### src/rtl/mem_access_stage_if.sv
// Data-memory bus between the MEM-stage load/store unit and the data memory.
// Latency: none, wires only; the master registers everything it drives.
// Backpressure: master holds its request stable until dmem_gnt_i, then waits for dmem_rvalid_i.
//
// Ports (master view):
//   dmem_req_o    request valid          dmem_gnt_i     memory accepts request
//   dmem_we_o     1 = write              dmem_rvalid_i  read data / write ack valid
//   dmem_addr_o   word-aligned address   dmem_rdata_i   read word
//   dmem_wdata_o  lane-replicated data
//   dmem_be_o     byte enables
interface mem_access_stage_if #(
    parameter int DATA_W = 32
);
    logic                  dmem_req_o;
    logic                  dmem_we_o;
    logic [DATA_W-1:0]     dmem_addr_o;
    logic [DATA_W-1:0]     dmem_wdata_o;
    logic [DATA_W/8-1:0]   dmem_be_o;
    logic                  dmem_gnt_i;
    logic                  dmem_rvalid_i;
    logic [DATA_W-1:0]     dmem_rdata_i;

    modport master (
        output dmem_req_o, dmem_we_o, dmem_addr_o, dmem_wdata_o, dmem_be_o,
        input  dmem_gnt_i, dmem_rvalid_i, dmem_rdata_i
    );

    modport slave (
        input  dmem_req_o, dmem_we_o, dmem_addr_o, dmem_wdata_o, dmem_be_o,
        output dmem_gnt_i, dmem_rvalid_i, dmem_rdata_i
    );
endinterface

### src/rtl/mem_access_stage.sv
// MEM-stage load/store unit: EX/MEM controls -> req/gnt/rvalid data-memory transaction, load/store formatting.
// Latency: non-memory ops and misaligned accesses complete in 0 cycles; best-case memory op completes 2 cycles after accept.
// Backpressure: stall_o holds upstream from accept until the completing cycle (rvalid, timeout or flush-before-grant).
//
// Ports:
//   clk, rst          clock; synchronous active-high reset
//   in_valid_i        EX/MEM holds a valid instruction
//   mem_read_i/_write_i, funct3_i, addr_i, store_data_i, reg_write_i   EX/MEM controls and operands
//   flush_i           kill the current instruction
//   stall_o           hold PC .. EX/MEM
//   wb_valid_o, wb_reg_write_o, load_data_o   MEM/WB capture
//   misalign_o, bus_err_o                     exception pulses
//   dmem              data-memory bus (master modport)
module mem_access_stage #(
    parameter int DATA_W  = 32,
    parameter int TIMEOUT = 255
) (
    input  logic                clk,
    input  logic                rst,
    input  logic                in_valid_i,
    input  logic                mem_read_i,
    input  logic                mem_write_i,
    input  logic [2:0]          funct3_i,
    input  logic [DATA_W-1:0]   addr_i,
    input  logic [DATA_W-1:0]   store_data_i,
    input  logic                reg_write_i,
    input  logic                flush_i,
    output logic                stall_o,
    output logic                wb_valid_o,
    output logic                wb_reg_write_o,
    output logic [DATA_W-1:0]   load_data_o,
    output logic                misalign_o,
    output logic                bus_err_o,
    mem_access_stage_if.master  dmem
);

    typedef enum logic [1:0] {S_IDLE, S_REQ, S_RESP} state_t;

    // The counter holds the number of REQ/RESP cycles already spent, so the
    // cycle that would be the TIMEOUT-th one is the one that errors out.
    localparam logic [7:0] TO_LAST = 8'(TIMEOUT - 1);

    state_t                 state_q, state_d;
    logic [7:0]             cnt_q, cnt_d;
    logic                   flushed_q, flushed_d;
    logic                   req_q, req_d;
    logic                   we_q, we_d;
    logic [DATA_W-1:0]      addr_q, addr_d;
    logic [DATA_W-1:0]      wdata_q, wdata_d;
    logic [DATA_W/8-1:0]    be_q, be_d;
    logic [2:0]             f3_q, f3_d;
    logic [1:0]             lane_q, lane_d;

    logic                   mem_op;
    logic                   misaligned;
    logic                   timeout_hit;
    logic [DATA_W/8-1:0]    be_fmt;
    logic [DATA_W-1:0]      wdata_fmt;
    logic [DATA_W-1:0]      rd_shift;
    logic [DATA_W-1:0]      ld_fmt;

    assign mem_op      = in_valid_i & (mem_read_i | mem_write_i);
    assign misaligned  = ((funct3_i[1:0] == 2'b01) & addr_i[0]) |
                         ((funct3_i[1:0] == 2'b10) & (addr_i[1:0] != 2'b00));
    assign timeout_hit = (cnt_q == TO_LAST);

    // Store formatting: replicate the operand into every lane and let the
    // byte enables pick the lane, so memory never has to shift.
    always_comb begin
        be_fmt    = '1;
        wdata_fmt = store_data_i;
        case (funct3_i[1:0])
            2'b00: begin
                be_fmt    = 4'b0001 << addr_i[1:0];
                wdata_fmt = {4{store_data_i[7:0]}};
            end
            2'b01: begin
                be_fmt    = 4'b0011 << {addr_i[1], 1'b0};
                wdata_fmt = {2{store_data_i[15:0]}};
            end
            default: ;
        endcase
    end

    // Load formatting uses the latched lane/size, not the live inputs.
    assign rd_shift = dmem.dmem_rdata_i >> {lane_q, 3'b000};

    always_comb begin
        ld_fmt = dmem.dmem_rdata_i;
        case (f3_q)
            3'b000:  ld_fmt = {{(DATA_W-8){rd_shift[7]}},   rd_shift[7:0]};
            3'b100:  ld_fmt = {{(DATA_W-8){1'b0}},          rd_shift[7:0]};
            3'b001:  ld_fmt = {{(DATA_W-16){rd_shift[15]}}, rd_shift[15:0]};
            3'b101:  ld_fmt = {{(DATA_W-16){1'b0}},         rd_shift[15:0]};
            default: ld_fmt = dmem.dmem_rdata_i;
        endcase
    end

    always_comb begin
        state_d     = state_q;
        cnt_d       = cnt_q;
        flushed_d   = flushed_q;
        req_d       = req_q;
        we_d        = we_q;
        addr_d      = addr_q;
        wdata_d     = wdata_q;
        be_d        = be_q;
        f3_d        = f3_q;
        lane_d      = lane_q;
        stall_o     = 1'b0;
        wb_valid_o  = 1'b0;
        load_data_o = '0;
        misalign_o  = 1'b0;
        bus_err_o   = 1'b0;

        case (state_q)
            S_IDLE: begin
                if (!mem_op) begin
                    wb_valid_o = in_valid_i & ~flush_i;
                end else if (misaligned) begin
                    misalign_o = 1'b1;
                    wb_valid_o = 1'b1;
                end else if (!flush_i) begin
                    stall_o   = 1'b1;
                    state_d   = S_REQ;
                    cnt_d     = '0;
                    flushed_d = 1'b0;
                    req_d     = 1'b1;
                    we_d      = mem_write_i;
                    addr_d    = {addr_i[DATA_W-1:2], 2'b00};
                    wdata_d   = wdata_fmt;
                    be_d      = be_fmt;
                    f3_d      = funct3_i;
                    lane_d    = addr_i[1:0];
                end
                // An aligned memory op flushed while still in IDLE simply dies.
            end
            S_REQ: begin
                cnt_d = cnt_q + 8'd1;
                // Nothing has reached memory yet, so a flush can abort cleanly.
                if (flush_i) begin
                    state_d = S_IDLE;
                    req_d   = 1'b0;
                end else if (timeout_hit) begin
                    bus_err_o  = 1'b1;
                    wb_valid_o = 1'b1;
                    state_d    = S_IDLE;
                    req_d      = 1'b0;
                end else if (dmem.dmem_gnt_i) begin
                    stall_o = 1'b1;
                    state_d = S_RESP;
                    req_d   = 1'b0;
                end else begin
                    stall_o = 1'b1;
                end
            end
            S_RESP: begin
                cnt_d = cnt_q + 8'd1;
                // The access is committed in memory; a flush only suppresses write-back.
                if (dmem.dmem_rvalid_i) begin
                    wb_valid_o  = ~(flushed_q | flush_i);
                    load_data_o = we_q ? '0 : ld_fmt;
                    state_d     = S_IDLE;
                end else if (timeout_hit) begin
                    bus_err_o  = 1'b1;
                    wb_valid_o = 1'b1;
                    state_d    = S_IDLE;
                end else begin
                    stall_o = 1'b1;
                    if (flush_i) begin
                        flushed_d = 1'b1;
                    end
                end
            end
            default: state_d = S_IDLE;
        endcase

        wb_reg_write_o = reg_write_i & wb_valid_o & ~misalign_o & ~bus_err_o;

        if (rst) begin
            stall_o        = 1'b0;
            wb_valid_o     = 1'b0;
            wb_reg_write_o = 1'b0;
            load_data_o    = '0;
            misalign_o     = 1'b0;
            bus_err_o      = 1'b0;
        end
    end

    always_ff @(posedge clk) begin
        if (rst) begin
            state_q   <= S_IDLE;
            cnt_q     <= '0;
            flushed_q <= 1'b0;
            req_q     <= 1'b0;
            we_q      <= 1'b0;
            addr_q    <= '0;
            wdata_q   <= '0;
            be_q      <= '0;
            f3_q      <= '0;
            lane_q    <= '0;
        end else begin
            state_q   <= state_d;
            cnt_q     <= cnt_d;
            flushed_q <= flushed_d;
            req_q     <= req_d;
            we_q      <= we_d;
            addr_q    <= addr_d;
            wdata_q   <= wdata_d;
            be_q      <= be_d;
            f3_q      <= f3_d;
            lane_q    <= lane_d;
        end
    end

    assign dmem.dmem_req_o   = req_q;
    assign dmem.dmem_we_o    = we_q;
    assign dmem.dmem_addr_o  = addr_q;
    assign dmem.dmem_wdata_o = wdata_q;
    assign dmem.dmem_be_o    = be_q;

endmodule

### src/flat_wrapper.sv
// flat-port wrapper written by rule: the top's interface ports become plain ports
module mem_access_stage_flat 
#(
    parameter int DATA_W  = 32,
    parameter int TIMEOUT = 255
)
  (clk, rst, in_valid_i, mem_read_i, mem_write_i, funct3_i, addr_i, store_data_i, reg_write_i, flush_i, stall_o, wb_valid_o, wb_reg_write_o, load_data_o, misalign_o, bus_err_o, dmem_dmem_req_o, dmem_dmem_we_o, dmem_dmem_addr_o, dmem_dmem_wdata_o, dmem_dmem_be_o, dmem_dmem_gnt_i, dmem_dmem_rvalid_i, dmem_dmem_rdata_i);
  mem_access_stage_if #(.DATA_W(DATA_W)) dmem_i ();
  input  logic clk;
  input  logic rst;
  input  logic in_valid_i;
  input  logic mem_read_i;
  input  logic mem_write_i;
  input  logic [2:0] funct3_i;
  input  logic [DATA_W-1:0] addr_i;
  input  logic [DATA_W-1:0] store_data_i;
  input  logic reg_write_i;
  input  logic flush_i;
  output logic stall_o;
  output logic wb_valid_o;
  output logic wb_reg_write_o;
  output logic [DATA_W-1:0] load_data_o;
  output logic misalign_o;
  output logic bus_err_o;
  output wire logic [$bits(dmem_i.dmem_req_o)-1:0] dmem_dmem_req_o;
  output wire logic [$bits(dmem_i.dmem_we_o)-1:0] dmem_dmem_we_o;
  output wire logic [$bits(dmem_i.dmem_addr_o)-1:0] dmem_dmem_addr_o;
  output wire logic [$bits(dmem_i.dmem_wdata_o)-1:0] dmem_dmem_wdata_o;
  output wire logic [$bits(dmem_i.dmem_be_o)-1:0] dmem_dmem_be_o;
  input wire logic [$bits(dmem_i.dmem_gnt_i)-1:0] dmem_dmem_gnt_i;
  input wire logic [$bits(dmem_i.dmem_rvalid_i)-1:0] dmem_dmem_rvalid_i;
  input wire logic [$bits(dmem_i.dmem_rdata_i)-1:0] dmem_dmem_rdata_i;
  assign dmem_dmem_req_o = dmem_i.dmem_req_o;
  assign dmem_dmem_we_o = dmem_i.dmem_we_o;
  assign dmem_dmem_addr_o = dmem_i.dmem_addr_o;
  assign dmem_dmem_wdata_o = dmem_i.dmem_wdata_o;
  assign dmem_dmem_be_o = dmem_i.dmem_be_o;
  assign dmem_i.dmem_gnt_i = dmem_dmem_gnt_i;
  assign dmem_i.dmem_rvalid_i = dmem_dmem_rvalid_i;
  assign dmem_i.dmem_rdata_i = dmem_dmem_rdata_i;
  mem_access_stage #(.DATA_W(DATA_W), .TIMEOUT(TIMEOUT)) u_core (.clk(clk), .rst(rst), .in_valid_i(in_valid_i), .mem_read_i(mem_read_i), .mem_write_i(mem_write_i), .funct3_i(funct3_i), .addr_i(addr_i), .store_data_i(store_data_i), .reg_write_i(reg_write_i), .flush_i(flush_i), .stall_o(stall_o), .wb_valid_o(wb_valid_o), .wb_reg_write_o(wb_reg_write_o), .load_data_o(load_data_o), .misalign_o(misalign_o), .bus_err_o(bus_err_o), .dmem(dmem_i));
endmodule
### config.mk
export PLATFORM = asap7
export DESIGN_NAME = mem_access_stage_flat
export DESIGN_NICKNAME = d
export VERILOG_FILES = /design/src/rtl/mem_access_stage_if.sv /design/src/rtl/mem_access_stage.sv /design/src/flat_wrapper.sv
export SDC_FILE = /design/constraint.sdc
export NUM_CORES = 1
export LEC_CHECK = 0
export BUFFER_PORTS_ARGS = -buffer_cell BUFx4_ASAP7_75t_R
export CAP_MARGIN = 0
export CORE_UTILIZATION = 51
export CORNER = BC
export DETAILED_ROUTE_END_ITERATION = 16
export PLACE_DENSITY_LB_ADDON = 0.15
export SETUP_SLACK_MARGIN = 5.0
export SLEW_MARGIN = 20
export SYNTH_ARGS = -nofsm -noshare
export SYNTH_HDL_FRONTEND = slang
export SYNTH_SLANG_ARGS = --single-unit
### constraint.sdc
# times in ps, capacitances in fF
create_clock -name clk -period 260 [get_ports clk]
set_input_delay 13 -clock clk [delete_from_list [all_inputs] [get_ports clk]]
set_output_delay 13 -clock clk [all_outputs]
set_load 1 [all_outputs]
# Word level (Yosys, flattened, before mapping)
# Index checks and enable logic that the tools add are counted.
classes:
  magnitude_cmp: 0
  add_sub_neg: 1
  mux: 56
  n_mul: 0
  shifts: 3
  div_mod_pow: 0
  eq_ne: 16
  n_bitwise: 15
  n_reduce_logical: 13
ops:
  columns: ["cell", "count"]
  rows:
  - ["two-way mux 32 bit", 4]
  - ["one-hot mux 32 bit (4 select lines)", 1]
  - ["one-hot mux 32 bit (2 select lines)", 1]
  - ["right shift 32 x 5 -> 16 bit", 1]
  - ["two-way mux 1 bit", 31]
  - ["two-way mux 8 bit", 3]
  - ["two-way mux 2 bit", 8]
  - ["one-hot mux 8 bit (2 select lines)", 1]
  - ["!= test 2 bit, second input constant", 5]
  - ["AND reduction 5 bit", 2]
  - ["adder 8 x 1 -> 8 bit, second input constant", 1]
  - ["equality test 8 bit, second input constant", 1]
  - ["one-hot mux 4 bit (2 select lines)", 1]
  - ["AND reduction 4 bit", 2]
  - ["nonzero test 2 bit", 4]
  - ["AND 1 bit", 7]
  - ["AND reduction 7 bit", 1]
  - ["equality test 3 bit, second input constant", 2]
  - ["one-hot mux 1 bit (2 select lines)", 3]
  - ["one-hot mux 1 bit (3 select lines)", 2]
  - ["one-hot mux 2 bit (3 select lines)", 1]
  - ["NOT 1 bit", 5]
  - ["equality test 2 x 1 -> 1 bit, second input constant", 2]
  - ["equality test 2 bit, second input constant", 2]
  - ["10 further kinds", 13]
word_totals:
  ramBits: 0
  output_inout_bits: 107
  word_cells: 114
  inputBits: 108
  mem_count: 0
  latch_bits: 0
  rom_bits: 0
  register_bits: 84

# Logic depth before layout (Yosys ltp)
# Gate-level depths: netlist of run 1.
logic_depth:
  depth_word: 10
  depth_mapped: 8
  ltp_nobuf: 5

# Worst setup path after synthesis of run 1
# No wires, ideal clock.
synth_path:
  path_kind: "flip-flop to flip-flop"
  from: "register u_core.state_q[0]"
  to: "register u_core.wdata_q[25] (netlist: u_core.dmem.dmem_wdata_o[25])"
  synth_period_minus_slack_ps: 198.6
  t_required_ps: 249.9
  path_stages_with_launch: 8
  path_buffers: 2
  arrival_time_ps: 188.5
  slack_ps: 61.4
  cell_sequence: "DFFHQNx1 NAND2x2 OR3x1 OR3x1 BUFx6f BUFx12f OR3x1 OA211x2"
synth_via:
  elab_chain_cells: 2
synth_rtl:
  columns: ["item", "line", "rtl"]
  rows:
  - ["start, declared", "mem_access_stage.sv:43", "state_t state_q, state_d;"]
  - ["start signal, assigned", "mem_access_stage.sv:203", "state_q <= state_d;"]
  - ["zero test 2 bit", "mem_access_stage.sv:116", "case (state_q)"]
  - ["AND reduction 4 bit (no source line)", null, null]
  - ["end signal, assigned", "mem_access_stage.sv:209", "wdata_q <= wdata_d;"]
  - ["end, declared", "mem_access_stage.sv:49", "logic [DATA_W-1:0] wdata_q, wdata_d;"]
# No other way between the ends.
# A chain may end at the register's enable or synchronous reset.

# Final worst setup path of run 1
layout_path:
  from: "register u_core.lane_q[1]"
  to: "output load_data_o[11]"
layout_via:
  elab_chain_cells: 6
layout_rtl:
  columns: ["item", "line", "rtl"]
  rows:
  - ["start, declared", "mem_access_stage.sv:52", "logic [1:0] lane_q, lane_d;"]
  - ["start signal, assigned", "mem_access_stage.sv:212", "lane_q <= lane_d;"]
  - ["right shift 32 x 5 -> 16 bit", "mem_access_stage.sv:86", "assign rd_shift = dmem.dmem_rdata_i >> {lane_q, 3'b000};"]
  - ["one-hot mux 32 bit (4 select lines)", "mem_access_stage.sv:90", "case (f3_q)"]
  - ["two-way mux 32 bit", "mem_access_stage.sv:162", "load_data_o = we_q ? '0 : ld_fmt;"]
  - ["two-way mux 32 bit", "mem_access_stage.sv:160", "if (dmem.dmem_rvalid_i) begin"]
  - ["two-way mux 32 bit", "mem_access_stage.sv:116", null]
  - ["two-way mux 32 bit", "mem_access_stage.sv:180", "if (rst) begin"]
  - ["end, declared", "flat_wrapper.sv:22", "output logic [DATA_W-1:0] load_data_o;"]
# No other way between the ends.

==> results of run 1 <==
==> tightest hold or removal path, delay by kind of cell <==
family | cells | cell delay [ps]
buffers and inverters | 2 | 30
AND/OR/NAND/NOR | 1 | 14
AO/OA/AOI/OAI | 1 | 7
==> stage by stage <==
step           std cells  worst slack (ps)  utilization (%)
2_1_floorplan        603             61.40                -
3_3_place_gp         871             36.68            67.99
3_5_place_dp         871             34.98            67.99
4_1_cts              904             3.401            71.28
5_1_grt              913            -3.851            72.02
6_report             913             3.669            72.02
==> path summary, 6_finish.rpt <==
| kind | start | end | slack, ps | cells past startpoint |
|---|---|---|---|---|
| setup reg to reg | u_core.state_q[0]$_SDFFE_PP0P_ | u_core.dmem.dmem_wdata_o[26]$_SDFFE_PP0P_ | 40 | 7 |
| setup / recovery | u_core.lane_q[1]$_SDFFE_PP0P_ | load_data_o[11] | 4 | 7 |
| hold / removal | rst | u_core.cnt_q[1]$_SDFFE_PP0P_ | 1 | 4 |
| hold reg to reg | u_core.cnt_q[6]$_SDFFE_PP0P_ | u_core.cnt_q[6]$_SDFFE_PP0P_ | 40 | 1 |
==> metal layers <==
metal	part of all wire, %	vias to the layer above	global-route usage (%)
M1	-	2467	-
M4	11	128	4.700
M6	0	0	0
M2	37	3226	25.18
M7	0	-	0
M3	46	468	22.10
M5	5.5	0	4.689
==> layout by cell type (no fill, tap or decap), drive strengths merged <==
cell / synthesis / routed
AND3: 6 / 6
OA21: 18 / 18
OR5: 2 / 2
OR4: 3 / 3
OR3: 21 / 21
AOI211: 9 / 9
OR2: 51 / 51
OAI21: 4 / 4
OA31: 1 / 1
NAND2: 34 / 34
OA211: 92 / 93
DFFHQN: 84 / 84
AO21: 47 / 47
AO31: 2 / 2
AO22: 22 / 22
BUF: 42 / 260
XNOR2: 1 / 1
NOR3: 3 / 3
TIELO: 1 / 2
CKINVDC: 0 / 3
NOR2: 8 / 8
INV: 109 / 111
AOI21: 3 / 3
AND5: 1 / 1
AND2: 38 / 38
==> power groups by stage <==
stage	sequential (mW)	clock, mW	combinational, mW
after global placement	0.557	0	0.305
after CTS	0.538	0.417	0.315
final	0.537	0.416	0.319
after detailed placement	0.557	0	0.308
after floorplan	0.554	0	0.190
after global routing	0.539	0.433	0.332
==> registers in the layout, indices dropped and copies added (netlist names) <==
name	flops
u_core.cnt_q	8
u_core.dmem.dmem_addr_o	30
u_core.dmem.dmem_be_o	4
u_core.dmem.dmem_req_o	1
u_core.dmem.dmem_wdata_o	32
u_core.dmem.dmem_we_o	1
u_core.f3_q	3
u_core.flushed_q	1
u_core.lane_q	2
u_core.state_q	2
==> layout make-up <==
type | instances | area share (%)
clock buffer | 11 | 1.822
clock inverter | 5 | 1.274
inverter | 109 | 4.933
multi-input combinational | 367 | 38.87
sequential | 84 | 24.94
tap | 86 | 2.548
tie | 2 | 0.08888
timing repair buffer | 249 | 25.52
==> cell families after synthesis <==
logic type	count (synthesis)	share of synthesized area, %
xor gates and xnor gates	1	0.2241
AOI/OAI and AO/OA	198	31.64
DFF	84	34.22
other	1	0.06111
buffers and inverters	151	12.53
and+or+nand+nor	167	21.33
==> timing repair <==
action | 4_1_cts | 5_1_grt
gates resized for setup | 6 | 18
setup buffers | 3 | 6
pin swaps | 4 | 4
endpoints found under the hold margin | 13 | 3
setup endpoints to repair | 25 | 24
cloned | 1 | 0
hold buffers | 13 | 3
==> qor.csv, run 1 <==
metric,value,unit
Global Route Usage Sum,11.54,%
FP Rows,43,
"Design Area, Final",98.43,um2
initial core utilization,52.37,%
DR pass1 iterations,4,
Synth area leaders,"DFFHQNx1 34%, OA211x2 15%, INVx1 6.5%",
area fraction of the dominant cell type after synthesis,34.22,%
Tmin final,256.3,ps
via count,6289,
CTS tree,built,
Max Fanout on Critical Path,10,
worst hold slack,1.402,ps
FF/Latch Area,24.55,um2
Cells after Synth,602,
PwrDens,12920,mW/mm2
Max Cap Viol,0,
Final Slew Violations,0,
RSZ-0062 raised after global routing,true,
"count leader, synth",INVx1,
synthesized flop and latch total,84,
routed wire length,1.849,mm
Final nets,930,
Yosys cell types,32,
worst path bufs/invs,2,
fmax,3.901,GHz
Most used DFF post-synth,DFFHQNx1,
DR WL/cell,2.025,um
DIE AREA,191.7,um2
RePlAce Congestion,0.5625,
Internal,0.9208,mW
M4 WL,198,um
CP endpoint kind,output pin,
vias in the first global route,5946,
Setup TNS Final,0,ps
mapped cell area,71.57,um2
CP Class,flop to output pin,
largest net degree at the start of global routing,74,
M2 WL,693,um
Crit path required time,247,ps
Layout Skew,3.211,ps
CTS root buf,BUFx4,
combinational share of power,25.1,%
# clock sinks,84,
first-pass GRT wire length,2.893,mm
crit-path cells,BUFx3 > AND2x2 > AO21x1 > AO22x1 > AO22x1 > OA21x2 > BUFx4,
total CTS buffers,9,
Reg power frac,42.2,%
# setup viols final,0,
Sw Share,27.61,%
clk slew on worst S/H paths,23,ps
layout cell share with drive strength beyond 1,58.04,%
Longest Clk Path Bufs,2,
area grow syn2layout,37.52,%
"Cell Area, Placed",92.92,um2
Worst Path Arrival,243,ps
fin crit share,98.59,%
Max transition margin,63.46,%
Synth warnings,1,
Tightest Pin Transition,116.9,ps
Final Power,1.272,mW
fillers,704,
H-Tree Depth,3,
slowest CP cell,DFFHQNx2,
"top cells by count, synth","107 x INVx1, 92 x OA211x2, 84 x DFFHQNx1, 51 x OR2x2, 47 x AO21x1",
die height,13.85,um
total grt overflow,0,
status,finished clean,
critical path's largest stage delay,58,ps
Antenna diodes,0,
routed wl M3,856,um
Multi-input gate area,38.26,um2
vias per std cell,6.888,
post-synthesis area per instance,0.1189,um2
hold violation total from the final report,0,
core area,136.7,um2
DR iter-0 viols,154,
static leakage,69.83,nW
DRC violations left,0,
DP HPWL,1.409,mm
worst-case vdd ir drop,6.778,mV
cell taking the most area after synthesis,DFFHQNx1,
IO Pins,215,
Psw,0.3513,mW
CP top delay family,compound AO/OA/AOI/OAI gates,
IO buf count,212,
crit start category,flop,
Die X,13.85,um
later-pin clock latency in the skew report,50,ps
CP dominant cell by count,AO22x1,
Final ANT Viol Nets,0,
Tightest Hold Check Type,input pin to flop,
ys async rst share,0,%
post-synthesis sequential area ratio,34.22,%
clock share of power,32.7,%
(Power assumes the default switching activity.)
==> run 2: changes to the inputs <==
--- a/config.mk
+++ b/config.mk
@@ -10,7 +10,7 @@
 export CORE_UTILIZATION = 51
 export CORNER = BC
 export DETAILED_ROUTE_END_ITERATION = 16
-export PLACE_DENSITY_LB_ADDON = 0.15
+export PLACE_DENSITY = 0.83
 export SETUP_SLACK_MARGIN = 5.0
 export SLEW_MARGIN = 20
 export SYNTH_ARGS = -nofsm -noshare
==> qor.csv, run 2 (synthesis results as in run 1) <==
metric,value,unit,change
fin crit share,96.42,%,-2.2 points
fmax,3.989,GHz,+2.2%
DR WL/cell,2.017,um,-0.43%
Reg power frac,43.2,%,+1.0 points
Antenna diodes,0,,unchanged
initial core utilization,52.37,%,unchanged
RePlAce Congestion,0.5706,,+1.4%
hold violation total from the final report,0,,unchanged
via count,6274,,-0.24%
# clock sinks,84,,unchanged
area grow syn2layout,35.71,%,
most frequent cells in the layout,"205 x BUFx4, 106 x INVx1, 93 x OA211x2",,
Worst R2R Start,u_core.state_q[0]$_SDFFE_PP0P_,,
"commonest non-fill, non-tap cell in the layout",BUFx4,,
Hold Path Depth,4,,unchanged
R2R cell count,6,,-1
max reg flops,32,,unchanged
status,finished clean,,
total CTS buffers,9,,unchanged
later-pin clock latency in the skew report,48,ps,-2 ps
first-pass GRT wire length,2.907,mm,+0.48%
Register-to-Register Setup Slack,31,ps,-10 ps
CP endpoint kind,output pin,,
PwrDens,12810,mW/mm2,-0.87%
hold_sp,store_data_i[1],,
Max transition margin,55.05,%,-8.4 points
FP Rows,43,,unchanged
IO Pins,215,,unchanged
crit start category,flop,,
routed wire length,1.825,mm,-1.3%
Global Route Usage Sum,11.55,%,about the same
critical path's largest stage delay,48,ps,-10 ps
combinational share of power,25.3,%,+0.2 points
DIE AREA,191.7,um2,unchanged
Final ANT Viol Nets,0,,unchanged
total grt overflow,0,,unchanged
DRC violations left,0,,unchanged
Multi-input gate area,38.26,um2,unchanged
final core utilization,71.07,%,-0.95 points
Final nets,922,,-0.86%
Final Slew Violations,0,,unchanged
Worst Path Arrival,238,ps,-6 ps
RSZ-0062 raised after global routing,true,,
Layout Skew,2.718,ps,-0.4929 ps
Die X,13.85,um,unchanged
Max Cap Viol,0,,unchanged
Critical Path Source,u_core.lane_q[1]$_SDFFE_PP0P_,,
largest net degree at the start of global routing,74,,unchanged
static leakage,68.80,nW,-1.5%
Sw Share,26.45,%,-1.2 points
M2 WL,633,um,-8.7%
"Design Area, Final",97.13,um2,-1.3%
CTS tree,built,,
clk slew on worst S/H paths,21,ps,-2 ps
FF/Latch Area,24.54,um2,about the same
DP HPWL,1.424,mm,+1.0%
H-Tree Depth,3,,unchanged
Internal,0.9153,mW,-0.60%
crit-path cells,BUFx6f > AND2x4 > AOI21x1 > AOI211x1 > OA211x2 > AO21x1 > BUFx4f,,
Tmin final,250.7,ps,-5.635 ps
slowest CP cell,DFFHQNx2,,
M4 WL,214,um,+8.1%
Setup TNS Final,0,ps,unchanged
CP Class,flop to output pin,,
vias in the first global route,6018,,+1.2%
DR pass1 iterations,3,,-1
fillers,681,,-3.3%
Crit path required time,247,ps,about the same
IO buf count,212,,unchanged
DR iter-0 viols,190,,+23%
vias per std cell,6.933,,+0.64%
clock share of power,31.5,%,-1.2 points
# setup viols final,0,,unchanged
Tightest Pin Transition,143.8,ps,+26.90 ps
layout cell share with drive strength beyond 1,57.51,%,-0.53 points
die height,13.85,um,unchanged
worst-case vdd ir drop,5.771,mV,-15%
Longest Clk Path Bufs,2,,unchanged
CTS root buf,BUFx4,,
core area,136.7,um2,unchanged
Psw,0.3291,mW,-6.3%
Tightest Hold Check Type,input pin to flop,,
routed wl M3,868,um,+1.4%
"Cell Area, Placed",92.74,um2,-0.19%
Max Fanout on Critical Path,8,,-2
[run 2: layout make-up]
class,count,area share (%)
Clock buffer,12,1.921
Clock inverter,4,0.6304
Inverter,109,4.983
Multi-Input combinational cell,367,39.39
Sequential cell,84,25.26
Tap cell,86,2.582
Tie cell,2,0.09006
Timing Repair Buffer,241,25.14
[run 2: stage by stage]
step,power [mW],hold slack [ps],instances,worst slack (ps)
floorplan,0.7444,20.29,603,61.40
global placement,0.8608,35.71,871,36.07
detailed placement,0.8642,36.15,871,32.87
CTS,1.244,0.4516,902,5.086
global route,1.273,1.005,905,1.741
finish,1.244,2.432,905,9.303
[run 2: routing by layer]
layer	part of all wire (%)	vias up	global-route usage [%]
M2	35	3212	24.03
M3	48	484	23.04
M7	0	-	0
M4	12	127	4.741
M1	-	2451	-
M5	6.0	0	4.711
M6	0	0	0
[run 2: worst paths after layout]
path	end
max	load_data_o[17]
min	u_core.dmem.dmem_wdata_o[17]$_SDFFE_PP0P_
max reg2reg	u_core.dmem.dmem_addr_o[10]$_SDFFE_PP0P_
min reg2reg	u_core.cnt_q[4]$_SDFFE_PP0P_
[run 2: power by group through the flow]
| stage | Sequential, mW | Clock, mW | Combinational, mW |
|---|---|---|---|
| after floorplan | 0.554 | 0 | 0.190 |
| after CTS | 0.538 | 0.392 | 0.313 |
| final | 0.538 | 0.392 | 0.315 |
| after global routing | 0.539 | 0.406 | 0.328 |
| after detailed placement | 0.558 | 0 | 0.306 |
| after global placement | 0.558 | 0 | 0.303 |
[run 2: critical path: cells and delay by family, from the launching register on]
family | cells | cell delay [ps]
AND/OR/NAND/NOR | 1 | 14
buffers and inverters | 2 | 31
flip-flops | 1 | 48
AO/OA/AOI/OAI | 4 | 95
[run 2: timing repair]
item	in CTS	in global routing
setup buffers	7	2
pin swaps	2	4
gates resized for setup	2	20
endpoints found under the hold margin	10	1
endpoints found under the setup margin	23	23
cloned	1	0
hold buffers	7	1
==> run 3: changes to the inputs <==
--- a/config.mk
+++ b/config.mk
@@ -5,12 +5,13 @@
 export SDC_FILE = /design/constraint.sdc
 export NUM_CORES = 1
 export LEC_CHECK = 0
+export ABC_CLOCK_PERIOD_IN_PS = 260
 export BUFFER_PORTS_ARGS = -buffer_cell BUFx4_ASAP7_75t_R
 export CAP_MARGIN = 0
-export CORE_UTILIZATION = 51
+export CORE_UTILIZATION = 45
 export CORNER = BC
 export DETAILED_ROUTE_END_ITERATION = 16
-export PLACE_DENSITY = 0.83
+export PLACE_DENSITY = 0.74
 export SETUP_SLACK_MARGIN = 5.0
 export SLEW_MARGIN = 20
 export SYNTH_ARGS = -nofsm -noshare
==> qor.csv, run 3 (synthesis results as in run 1) <==
metric,value,unit,change
Internal,0.9213,mW,+0.65%
Final Slew Violations,0,,unchanged
DR pass1 iterations,4,,+1
Tmin final,252.3,ps,+1.653 ps
Worst Path Arrival,239,ps,+2 ps
Final ANT Viol Nets,0,,unchanged
RePlAce Congestion,0.5658,,-0.84%
Tightest Pin Transition,150.7,ps,+6.888 ps
worst-case vdd ir drop,4.234,mV,-27%
fillers,815,,+20%
max reg flops,32,,unchanged
final core utilization,63.43,%,-7.6 points
Multi-input gate area,38.32,um2,+0.15%
CP Class,flop to output pin,,
layout cell share with drive strength beyond 1,58.29,%,+0.78 points
CTS root buf,BUFx4,,
most frequent cells in the layout,"201 x BUFx4, 106 x INVx1, 93 x OA211x2",,
worst path bufs/invs,2,,unchanged
DRC violations left,0,,unchanged
FF/Latch Area,24.55,um2,about the same
crit start category,flop,,
Max Fanout on Critical Path,13,,+5
Final Power,1.260,mW,+1.3%
H-Tree Depth,3,,unchanged
Antenna diodes,0,,unchanged
dpl cells,874,,+0.34%
DIE AREA,213.5,um2,+11%
total CTS buffers,9,,unchanged
Hold Path Depth,4,,unchanged
IO buf count,212,,unchanged
DP HPWL,1.449,mm,+1.7%
CP Depth,7,,unchanged
hold violation total from the final report,0,,unchanged
vias in the first global route,5901,,-1.9%
fmax,3.963,GHz,-0.66%
R2R cell count,6,,unchanged
DR iter-0 viols,135,,-29%
Die X,14.61,um,+5.5%
Max Cap Viol,0,,unchanged
Crit path required time,247,ps,about the same
total grt overflow,0,,unchanged
slowest CP cell,DFFHQNx2,,
# setup viols final,0,,unchanged
Setup TNS Final,0,ps,unchanged
M2 WL,683,um,+7.9%
die height,14.61,um,+5.5%
RSZ-0062 raised after global routing,true,,
Reg power frac,42.8,%,-0.4 points
# clock sinks,84,,unchanged
clock share of power,31.6,%,about the same
Longest Clk Path Bufs,2,,unchanged
Layout Skew,3.553,ps,+0.8350 ps
Max transition margin,52.90,%,-2.2 points
CTS tree,built,,
CP endpoint kind,output pin,,
Final nets,935,,+1.4%
Sw Share,26.89,%,+0.44 points
FP Rows,46,,+7.0%
uppermost layer routed,M5,,
critical path's largest stage delay,58,ps,+11 ps
later-pin clock latency in the skew report,49,ps,about the same
DR WL/cell,2.021,um,+0.20%
first-pass GRT wire length,2.901,mm,-0.21%
initial core utilization,45.80,%,-6.6 points
Tightest Hold Check Type,input pin to flop,,
largest net degree at the start of global routing,74,,unchanged
vias per std cell,6.665,,-3.9%
Psw,0.3388,mW,+2.9%
static leakage,70.95,nW,+3.1%
Non-Filler Instances,924,,+2.1%
via count,6158,,-1.8%
routed wire length,1.867,mm,+2.3%
status,finished clean,,
Global Route Usage Sum,10.57,%,-0.98 points
M4 WL,234,um,+9.3%
fin crit share,97.06,%,+0.64 points
CP top delay family,compound AO/OA/AOI/OAI gates,,
clk slew on worst S/H paths,21,ps,about the same
core area,156.3,um2,+14%
worst hold slack,2.068,ps,-0.3637 ps
"commonest non-fill, non-tap cell in the layout",BUFx4,,
combinational share of power,25.6,%,+0.3 points
routed wl M3,866,um,-0.23%
IO Pins,215,,unchanged
area grow syn2layout,38.48,%,
PwrDens,12710,mW/mm2,-0.77%
crit-path cells,BUFx6f > AND2x2 > AO21x1 > AO22x1 > AO22x1 > OA21x2 > BUFx4,,
CP dominant cell by count,AO22x1,,
==> run 3: cell types whose count changed in the layout (fill, tap and decap cells not counted), sizes merged <==
cell | previous run | this run
BUF | 253 | 266
CKINVDC | 1 | 2
INV | 112 | 111
==> run 3: metal layers <==
metal | up-vias | global-route usage (%)
M7 | - | 0
M4 | 106 | 5.403
M3 | 423 | 20.45
M6 | 0 | 0
M2 | 3152 | 22.17
M1 | 2477 | -
M5 | 0 | 3.683
==> run 3: worst register-to-register path, delay by kind of cell, from the launching register on <==
family / cells / stage delay [ps]
AO/OA/AOI/OAI: 1 / 25
flip-flops: 1 / 59
buffers and inverters: 1 / 27
AND/OR/NAND/NOR: 4 / 113
==> run 3: through the flow <==
stage | setup WS [ps] | area (um2)
finish | 7.651 | 99.11
CTS | 4.841 | 97.22
detailed placement | 32.07 | 92.83
global route | -1.473 | 99.11
global placement | 36.25 | 92.83
floorplan | 61.40 | 71.62
==> run 3: final timing paths <==
check	end	slack [ps]	startpoint
worst min-delay path	u_core.dmem.dmem_wdata_o[17]$_SDFFE_PP0P_	2	store_data_i[1]
worst max-delay path	load_data_o[12]	8	u_core.lane_q[1]$_SDFFE_PP0P_
worst min register to register	u_core.cnt_q[6]$_SDFFE_PP0P_	40	u_core.cnt_q[6]$_SDFFE_PP0P_
worst max register to register	u_core.dmem.dmem_addr_o[11]$_SDFFE_PP0P_	35	u_core.state_q[0]$_SDFFE_PP0P_
==> run 3: timing repair <==
| item | CTS | global route |
|---|---|---|
| setup endpoints to repair | 30 | 26 |
| gates cloned | 1 | 0 |
| endpoints found under the hold margin | 11 | 10 |
| hold buffers | 10 | 10 |
| pin swaps | 6 | 11 |
| setup buffers | 8 | 5 |
| gates resized for setup | 8 | 28 |
==> run 3: final cells by class <==
| class | count | area share (%) |
|---|---|---|
| repair buffers | 254 | 26.15 |
| clock buffers | 12 | 1.839 |
| multi-input cells | 367 | 38.66 |
| flip-flops and latches | 84 | 24.77 |
| inverters | 109 | 4.899 |
| tie cells | 2 | 0.08826 |
| clock inverters | 4 | 0.8826 |
| well taps | 92 | 2.707 |
==> run 3: power by group through the flow <==
stage	Sequential [mW]	Clock [mW]	Combinational (mW)
final	0.539	0.398	0.323
after global routing	0.540	0.416	0.336
after CTS	0.539	0.402	0.315
after detailed placement	0.558	0	0.306
after global placement	0.558	0	0.304
after floorplan	0.554	0	0.190
